File: src/rtl/seg_scan_controller.sv
// Time-multiplexed scan controller for common-anode 7-segment digits.
// Holds a committed display word plus a one-entry pending buffer that is
// swapped in only at a frame boundary, so a frame never shows a mix of two
// words. Presents one nibble per slot to an external shared decoder and
// gates the returned segment pattern onto the pins.
module seg_scan_controller #(
  parameter int NUM_DIGITS  = 4,
  parameter int REFRESH_DIV = 50000,
  parameter int DEAD_CYCLES = 2
) (
  input  logic                    clk,
  input  logic                    reset,
  input  logic                    load_valid,
  output logic                    load_ready,
  input  logic [4*NUM_DIGITS-1:0] load_data,
  input  logic [NUM_DIGITS-1:0]   load_dp,
  input  logic                    blank_lz,
  output logic [3:0]              nibble_out,
  input  logic [6:0]              seg_in,
  output logic [6:0]              seg_out,
  output logic                    dp_out,
  output logic [NUM_DIGITS-1:0]   anode_out,
  output logic                    frame_start
);

  localparam int MAX_COUNT = (REFRESH_DIV > DEAD_CYCLES) ? REFRESH_DIV : DEAD_CYCLES;
  localparam int CW        = $clog2(MAX_COUNT + 1);
  localparam int IW        = $clog2(NUM_DIGITS);

  localparam logic [CW-1:0] DRIVE_LAST = CW'(REFRESH_DIV - 1);
  localparam logic [CW-1:0] BLANK_LAST = CW'(DEAD_CYCLES - 1);
  localparam logic [IW-1:0] LAST_DIGIT = IW'(NUM_DIGITS - 1);

  typedef enum logic {
    ST_DRIVE,
    ST_BLANK
  } state_e;

  state_e                  state_q, state_d;
  logic [IW-1:0]           idx_q, idx_d;
  logic [CW-1:0]           cnt_q, cnt_d;
  logic [4*NUM_DIGITS-1:0] display_q, display_d;
  logic [NUM_DIGITS-1:0]   display_dp_q, display_dp_d;
  logic [4*NUM_DIGITS-1:0] pend_data_q, pend_data_d;
  logic [NUM_DIGITS-1:0]   pend_dp_q, pend_dp_d;
  logic                    pend_valid_q, pend_valid_d;
  logic [3:0]              nibble_q, nibble_d;
  logic [NUM_DIGITS-1:0]   anode_q, anode_d;
  logic                    frame_q, frame_d;
  logic [NUM_DIGITS-1:0]   lz_blank;
  logic                    zero_above;
  logic                    anode_active;

  // Next-state logic: slot sequencing, frame-boundary commit, load capture
  // and the registered pin values for the cycle that follows.
  always_comb begin
    // NOTE: every signal gets a default before any branch; a path that leaves
    // one unassigned would make synthesis infer a latch.
    state_d      = state_q;
    idx_d        = idx_q;
    cnt_d        = cnt_q + CW'(1);
    display_d    = display_q;
    display_dp_d = display_dp_q;
    pend_data_d  = pend_data_q;
    pend_dp_d    = pend_dp_q;
    pend_valid_d = pend_valid_q;
    frame_d      = 1'b0;

    case (state_q)
      ST_DRIVE: begin
        if (cnt_q == DRIVE_LAST) begin
          state_d = ST_BLANK;
          cnt_d   = '0;
        end
      end
      default: begin
        if (cnt_q == BLANK_LAST) begin
          state_d = ST_DRIVE;
          cnt_d   = '0;
          if (idx_q == LAST_DIGIT) begin
            // Frame boundary: swap in the pending word so frames never tear.
            idx_d   = '0;
            frame_d = 1'b1;
            if (pend_valid_q) begin
              display_d    = pend_data_q;
              display_dp_d = pend_dp_q;
              pend_valid_d = 1'b0;
            end
          end else begin
            idx_d = idx_q + IW'(1);
          end
        end
      end
    endcase

    // Capture needs an empty buffer while commit needs a full one, so the two
    // writes to pend_valid_d are mutually exclusive.
    if (load_valid && !pend_valid_q) begin
      pend_data_d  = load_data;
      pend_dp_d    = load_dp;
      pend_valid_d = 1'b1;
    end

    // Leading-zero blanking on the word that will be on display next cycle.
    zero_above = 1'b1;
    lz_blank   = '0;
    for (int i = NUM_DIGITS - 1; i >= 1; i--) begin
      zero_above  = zero_above & (display_d[4*i +: 4] == 4'd0);
      lz_blank[i] = blank_lz & zero_above;
    end

    anode_d = '1;
    if (state_d == ST_DRIVE && !lz_blank[idx_d]) begin
      anode_d[idx_d] = 1'b0;
    end
    nibble_d = 4'(display_d >> {idx_d, 2'b00});
  end

  // State and registered-output update with synchronous reset.
  always_ff @(posedge clk) begin
    // NOTE: sequential state uses non-blocking assignment so every register
    // samples pre-edge values regardless of statement order.
    if (reset) begin
      state_q      <= ST_BLANK;
      idx_q        <= LAST_DIGIT;
      cnt_q        <= '0;
      display_q    <= '0;
      display_dp_q <= '0;
      pend_data_q  <= '0;
      pend_dp_q    <= '0;
      pend_valid_q <= 1'b0;
      nibble_q     <= '0;
      anode_q      <= '1;
      frame_q      <= 1'b0;
    end else begin
      state_q      <= state_d;
      idx_q        <= idx_d;
      cnt_q        <= cnt_d;
      display_q    <= display_d;
      display_dp_q <= display_dp_d;
      pend_data_q  <= pend_data_d;
      pend_dp_q    <= pend_dp_d;
      pend_valid_q <= pend_valid_d;
      nibble_q     <= nibble_d;
      anode_q      <= anode_d;
      frame_q      <= frame_d;
    end
  end

  // Pin gating: segments and decimal point follow the live anode only.
  always_comb begin
    anode_active = ~anode_q[idx_q];
    seg_out      = anode_active ? seg_in : 7'b1111111;
    dp_out       = anode_active ? ~display_dp_q[idx_q] : 1'b1;
  end

  assign load_ready  = ~pend_valid_q;
  assign nibble_out  = nibble_q;
  assign anode_out   = anode_q;
  assign frame_start = frame_q;

endmodule

File: config.mk
export PLATFORM = asap7
export DESIGN_NAME = seg_scan_controller
export DESIGN_NICKNAME = d
export VERILOG_FILES = /design/src/rtl/seg_scan_controller.sv
export SDC_FILE = /design/constraint.sdc
export NUM_CORES = 1
export LEC_CHECK = 0
export BUFFER_PORTS_ARGS = -buffer_cell BUFx2_ASAP7_75t_R
export CAP_MARGIN = 0
export CORE_UTILIZATION = 30
export CORNER = WC
export DETAILED_ROUTE_END_ITERATION = 12
export PLACE_DENSITY = 0.52
export SLEW_MARGIN = 40
export SYNTH_ARGS = -nofsm -noshare
export SYNTH_HDL_FRONTEND = slang
export SYNTH_SLANG_ARGS = --single-unit
File: constraint.sdc
# times in ps, capacitances in fF
create_clock -name clk -period 540 [get_ports clk]
set_input_delay 27 -clock clk [delete_from_list [all_inputs] [get_ports clk]]
set_output_delay 27 -clock clk [all_outputs]
set_load 0.5 [all_outputs]
## Word-level counts from Yosys, hierarchy flattened

Cells that the tools add are included.

- Register bits: 69
- Bits of input ports: 31
- Output and inout port bits: 18
- Word-level logic and storage cells: 75

- Add/subtract/negate cells: 2
- Order comparisons: 3
- Equality and inequality tests: 3
- Shift operators: 1
- Mux-type cells: 28
- Bitwise logic cells: 12
- Reductions and logical operators: 15

Operators with widths:

| operator | count |
|---|---|
| two-way mux 16 bit | 7 |
| adder 16 x 1 -> 16 bit, second input constant | 1 |
| equality test 16 x 1 -> 1 bit, second input constant | 1 |
| equality test 16 bit, second input constant | 1 |
| >> shifter 16 x 4 -> 4 bit | 1 |
| two-way mux 1 bit | 13 |
| logical NOT 4 bit | 3 |
| two-way mux 7 bit | 1 |
| binary-select mux 1 bit (select 2 bit) | 3 |
| less-than comparator 2 x 3 -> 1 bit, second input constant | 2 |
| two-way mux 2 bit | 3 |
| NOT 1 bit | 6 |
| nonzero test 2 bit | 3 |
| AND 1 bit | 5 |
| NOT 4 bit | 1 |
| AND reduction 4 bit | 1 |
| logical AND 1 bit | 3 |
| AND reduction 3 bit | 1 |
| OR reduction 3 bit | 1 |
| adder 2 x 1 -> 2 bit, second input constant | 1 |
| demux 1 bit (select 2 bit) | 1 |
| equality test 2 bit, second input constant | 1 |
| >= comparator 2 x 1 -> 1 bit, second input constant | 1 |
| logical NOT 1 bit | 2 |
| OR reduction 2 bit | 1 |

## Longest topological paths before layout

Gate-level depths: netlist of run 1.

- Depth in word-level cells: 14
- Mapped depth: 10
- Gate-level depth less buffers: 7

## Worst setup path before layout of run 1

Ideal clock, no wire load.

- Path type: register to register
- From: register cnt_q[0]
- To: register cnt_q[15]
- Library setup time: 28.1 ps
- Data arrival time: 556.5 ps
- Data required time: 511.9 ps
- Setup slack: -44.7 ps
- Stages on the path, launching flop included: 8
- Buffers on the path: 0
- Clock period less this slack: 584.7 ps
- Cells stage by stage: DFFHQNx1 -> OR4x1 -> OR4x1 -> OR3x1 -> OR5x1 -> OR3x1 -> XOR2x2 -> AND2x2

- Word-level cells in the longest chain between the ends: 3
- Elaborated cells between the ends (all ways): 6
- Those cells by class: add/sub (1); eq/ne (2); mux (3)

Ends and longest elaborated chain:

| item | line | source |
|---|---|---|
| start: declaration | 41 | `logic [CW-1:0] cnt_q, cnt_d;` |
| start signal: assignment | 138 | `cnt_q <= cnt_d;` |
| adder 16 x 1 -> 16 bit (tied with other cells) | 61 | `cnt_d = cnt_q + CW'(1);` |
| two-way mux 16 bit (on tied branches) | 71, 77 |  |
| two-way mux 16 bit * | 69 | `case (state_q)` |

Mark *: on every way between the ends. The rest lies on a longest branch, timed or not.
A chain may end at the register's enable or synchronous reset.

## Worst setup path after layout of run 1

Same ends and word-level chain as after synthesis.

==> results of run 1 <==
-- cell usage in the layout, fill, tap and decap left out, drive strengths merged --
cell and instances:
AO21 18, OR2 11, INV 40, AND2 21, OR3 10, OA21 5
OA211 33, AO221 2, AO31 2, OR5 2, DFFHQN 69, NAND3 1
AND4 11, AND3 22, NOR3 2, AOI211 2, AND5 1, OR4 8
NOR2 12, OAI21 3, XNOR2 1, BUF 118, XOR2 3, AOI21 9
NAND2 44, AO22 4
-- worst paths after layout --
| check | start | endpoint | slack, ps |
|---|---|---|---|
| hold reg to reg | display_q[0]$_SDFF_PP0_ | display_q[0]$_SDFF_PP0_ | 99 |
| setup reg to reg | cnt_q[0]$_SDFF_PP0_ | cnt_q[15]$_SDFF_PP0_ | 27 |
| hold / removal | load_data[4] | pend_data_q[4]$_SDFFE_PP0P_ | 8 |
| setup / recovery | cnt_q[0]$_SDFF_PP0_ | cnt_q[15]$_SDFF_PP0_ | 27 |
-- metrics by stage --
stage	hold WS, ps	util (%)
floorplan	62.9	-
detailed placement	74.2	33.1
CTS	1.84	35.4
finish	8.05	36.5
global placement	73.8	33.1
global route	0.0998	36.5
-- layout make-up --
cell class,count,area share (%)
Clock buffer,12,2.78
Clock inverter,4,0.560
Timing Repair Buffer,106,14.1
Multi-Input combinational cell,227,40.0
Inverter,36,2.78
Tap cell,92,4.69
Sequential cell,69,35.2
-- sequential cells by signal (all words and copies together) (netlist names) --
register / cells
display_q: 16
nibble_out: 4
pend_dp_q: 4
cnt_q: 16
pend_valid_q: 1
state_q: 1
display_dp_q: 4
frame_start: 1
pend_data_q: 16
idx_q: 2
anode_out: 4
-- critical path: cells and delay by family, from the launching register on --
family | cells | cell delay, ps
XOR/XNOR | 1 | 52
flip-flops | 1 | 108
AND/OR/NAND/NOR | 6 | 332
-- layer usage --
metal	routed length [um]	up-vias	share of wire (%)	GRT usage (%)
M1	-	1402	-	-
M2	435	1714	49	13.1
M3	371	112	41	8.63
M4	62	24	6.9	2.18
M5	26	0	2.9	2.21
M6	0	0	0	0
M7	0	-	0	0
-- cells by family (layout without fill, tap and decap cells) --
group / after synthesis / count (layout) / synth area share, %
xor gates and xnor gates: 4 / 4 / 1.33
DFF: 69 / 69 / 41.8
and+or+nand+nor: 145 / 145 / 27.6
AOI/OAI and AO/OA: 78 / 78 / 18.6
buffers and inverters: 85 / 158 / 10.7
-- power by group --
part	leakage (nW)	internal, mW	switching, mW
combinational	485	0.0325	0.0268
clock	33.5	0.0459	0.0434
sequential	188	0.130	0.00580
total	706	0.208	0.0760
==> results.cfg, run 1 <==
[outcome]
outcome = complete, no violations

[clock_tree]
clk_pin_slew_ps = 36
hold_buffers = 24
tritoncts = done
root_buffer = BUFx4
clockBufferDepth = 2
h-tree-depth = 3
cts-buffers-inserted = 9
cts.repair.resized = 0
postCtsSetupBuffers = 0
cts_num_sinks = 69
clk_latency_ps = 92

[timing]
setup_viol = 0
timing.fmax_mhz = 1950
slew-limit-headroom_pct = 53.8
rsz0062_at_grt = no
maxSlewViolCount = 0
finalHoldViolations = 0
fin_crit_sh_pct = 94.9
finClkSkew_ps = 5.63
setup_ws_ps = 27.3
finalSetupTns_ps = 0
post-route-min-period_ps = 513
tightestPinTransition_ps = 148

[run]
max_cap_violations = 0

[synth]
synth_top_area_share_pct = 41.8
yosys_warnings = 1
yosys-top-cells-area = DFFHQNx1 (42%), NAND2x1 (8.0%), OA211x2 (8.0%)
synth_seq_area_share_pct = 41.8
syn_area_um2 = 48.1
synth_commonest_cells = DFFHQNx1 (69), BUFx2 (49), NAND2x1 (44)
ys_seq_elements = 69
ys_types = 26
syn_avg_cell_area_um2 = 0.126
syn_nets = 412
syn_inst = 381
yosysTopAreaCell = DFFHQNx1
async_reset_ff_share_pct = 0
synth.most_common_cell = DFFHQNx1
synth_top_flop_cell = DFFHQNx1

[hold_path]
hold_depth = 3
hold_class = in2reg

[global_route]
track_usage_pct = 5.27
grt.overflow.total = 0
grt_pass1_wl_mm = 1.41
grt_pass1_vias = 2992
grt_max_degree = 41

[floorplan]
io_pins = 49
die_area_um2 = 215
rows = 46
initial_core_util_pct = 30.7
die_h_um = 14.7
coreArea_um2 = 157
floorplan.die.width_um = 14.7

[route]
vias_per_cell = 5.96
vias = 3252
first_pass_iters = 4
drt-wirelength-per-cell_um = 1.64
drtIter0Drc = 74
routed_wl_um = 894
ant_nets = 0
drc = 0

[worst_setup_path]
critical_path_required_ps = 612
cp-start-kind = register
crit_path_top_delay_cell = DFFHQNx1
path_cells = OR4x1 -> OR4x1 -> OR3x1 -> OR5x1 -> OR3x1 -> XOR2x2 -> AND2x2
ff2ff_path_depth = 7
cp_max_fo = 6
slowest_delay_ps = 108
worst-setup-path-type = reg2reg
worst_setup_path_end_kind = register
crit_arrival_ps = 585

[final_layout]
drive_gt1_share_pct = 43.8
multi_input_area_um2 = 22.9
stdcell_area_um2 = 57.2
seq_area_um2 = 20.1
diodes = 0
fill_cells = 781
finalNetCount = 480
final_cell_count_no_fill = 546
area_growth_pct = 18.9

[place]
place_inst = 488
dp_slack_ps = 29.8
numPortBuffers = 48
dpl-instance-area_um2 = 51.9
hpwl_um = 653
gp_congestion = 0.539

[pwr]
irDropWorstVdd_uv = 988
p_leak_nw = 706
p_per_area_nw_per_um2 = 4980
p_total_mw = 0.285
No activity file was read; power rests on OpenSTA's default activity.
==> run 2: changes to the inputs <==
--- a/config.mk
+++ b/config.mk
@@ -7,10 +7,11 @@
 export LEC_CHECK = 0
 export BUFFER_PORTS_ARGS = -buffer_cell BUFx2_ASAP7_75t_R
 export CAP_MARGIN = 0
-export CORE_UTILIZATION = 30
+export CORE_UTILIZATION = 40
 export CORNER = WC
 export DETAILED_ROUTE_END_ITERATION = 12
-export PLACE_DENSITY = 0.52
+export PLACE_DENSITY = 0.64
+export SETUP_SLACK_MARGIN = 50.0
 export SLEW_MARGIN = 40
 export SYNTH_ARGS = -nofsm -noshare
 export SYNTH_HDL_FRONTEND = slang
==> run 2 against run 1 <==
Compared with the run above: non-clock buffer count grew 2; clock skew is essentially flat; design area shrank 0.71%; critical endpoint unchanged; largest power group unchanged.
==> results.cfg, run 2 (same netlist as run 1, synthesis figures left out) <==
[outcome]
outcome = complete, no violations

[global_route]
busiest_layer = M2
grt.overflow.total = 0
grt_pass1_wl_mm = 1.37
track_usage_pct = 6.24
grt_use_m2_pct = 15.9
grt_util_m4_pct = 2.25
grt_max_degree = 41
m3_usage_pct = 10.7
grt_pass1_vias = 3028

[pwr]
p_total_mw = 0.275
p_leak_nw = 714
irDropWorstVdd_uv = 1980
p_per_area_nw_per_um2 = 4840

[route]
drtIter0Drc = 134
wl_m4_um = 75
ant_nets = 0
drc = 0
m2_length_um = 388
drt-wirelength-per-cell_um = 1.59
routed-wl-m3_um = 368
routed_wl_um = 850
vias = 3300
vias_per_cell = 6.16
first_pass_iters = 3

[worst_setup_path]
path_cells = OR4x1 -> OR4x1 -> OR3x1 -> OR5x1 -> OR3x1 -> XOR2x2 -> AND2x2
critical_path_required_ps = 611
timing.critical_path.buf_inv = 0
crit_path_top_delay_cell = DFFHQNx1
worst-setup-path-type = reg2reg
crit_arrival_ps = 563
path_delay_family = simple AND/OR/NAND/NOR gates
cp-start-kind = register
slowest_delay_ps = 96
worst_setup_path_end_kind = register
cp_max_fo = 4

[timing]
rsz0062_at_grt = yes
timing.fmax_mhz = 2030
setup_ws_ps = 47.9
slew-limit-headroom_pct = 44.6
finalSetupTns_ps = 0
fin_crit_sh_pct = 91.1
setup_viol = 0
tightestPinTransition_ps = 177
finalHoldViolations = 0
post-route-min-period_ps = 492
finClkSkew_ps = 5.63
maxSlewViolCount = 0

[final_layout]
top_regs = cnt_q: 16 flops, display_q: 16 flops, pend_data_q: 16 flops
seq_area_um2 = 20.1
layout_commonest_cell = BUFx2
fill_cells = 579
stdcell_area_um2 = 56.8
area_growth_pct = 18.0
finalNetCount = 482
multi_input_area_um2 = 23.1
drive_gt1_share_pct = 45.0
final_cell_mix = BUFx2 (103), DFFHQNx1 (69), NAND2x1 (43)
final_cell_count_no_fill = 536
diodes = 0

[clock_tree]
cts-buffers-inserted = 9
root_buffer = BUFx4
tritoncts = done
clk_pin_slew_ps = 32
clockBufferDepth = 2
clk_latency_ps = 89
cts_num_sinks = 69
h-tree-depth = 3

[floorplan]
die_h_um = 13.0
coreArea_um2 = 118
rows = 40
die_area_um2 = 168
floorplan.die.width_um = 13.0
initial_core_util_pct = 40.9
io_pins = 49

[hold_path]
hold_class = in2reg

[place]
place_inst = 482
numPortBuffers = 48
gp_congestion = 0.544
dpl-instance-area_um2 = 52.1
dp_slack_ps = 33.5
hpwl_um = 620

[run]
max_cap_violations = 0
[run 2: final cells by class]
cell class                 instances  area share, %
clock buffer                      16           2.90
multi-input combinational        227           40.6
tap                               80           4.10
inverter                          36           2.82
sequential                        69           35.4
timing repair buffer             108           14.2
[run 2: worst reg2reg max path, stage delays in order, from the launching register on]
cell,delay (ps)
DFFHQNx1,96
OR4x1,67
OR4x1,61
OR3x1,51
OR5x1,65
OR3x1,54
XOR2x2,52
AND2x2,28
[run 2: routing by layer]
metal  vias up  share of wire, %
M3         147                43
M4          21               8.8
M5           0               2.1
M2        1726                46
M6           0                 0
M7           -                 0
M1        1406                 -
[run 2: repair_timing]
| item | CTS | global route |
|---|---|---|
| resized for setup | 2 | 10 |
| hold buffers | 23 | 0 |
| hold endpoints to repair | 26 | 0 |
| pin swaps | 4 | 5 |
| endpoints found under the setup margin | 14 | 22 |
| setup buffers | 7 | 8 |
[run 2: stage by stage]
stage,hold slack [ps],util [%]
floorplan,62.9,-
global route,3.01,48.2
detailed placement,72.2,44.2
global placement,71.3,44.2
finish,5.91,48.2
CTS,0.642,47.5
[run 2: final timing paths]
check	endpoint	slack, ps	start	depth (start not counted)
hold reg to reg	display_q[0]$_SDFF_PP0_	98	display_q[0]$_SDFF_PP0_	2
setup reg to reg	cnt_q[15]$_SDFF_PP0_	48	cnt_q[1]$_SDFF_PP0_	7
setup / recovery	cnt_q[15]$_SDFF_PP0_	48	cnt_q[1]$_SDFF_PP0_	7
hold / removal	idx_q[0]$_SDFF_PP1_	6	reset	3
[run 2: where the power goes]
group          switching [mW]  internal [mW]  total [mW]
logic                  0.0279         0.0327      0.0611
clock network          0.0388         0.0403      0.0791
registers             0.00496          0.130       0.135
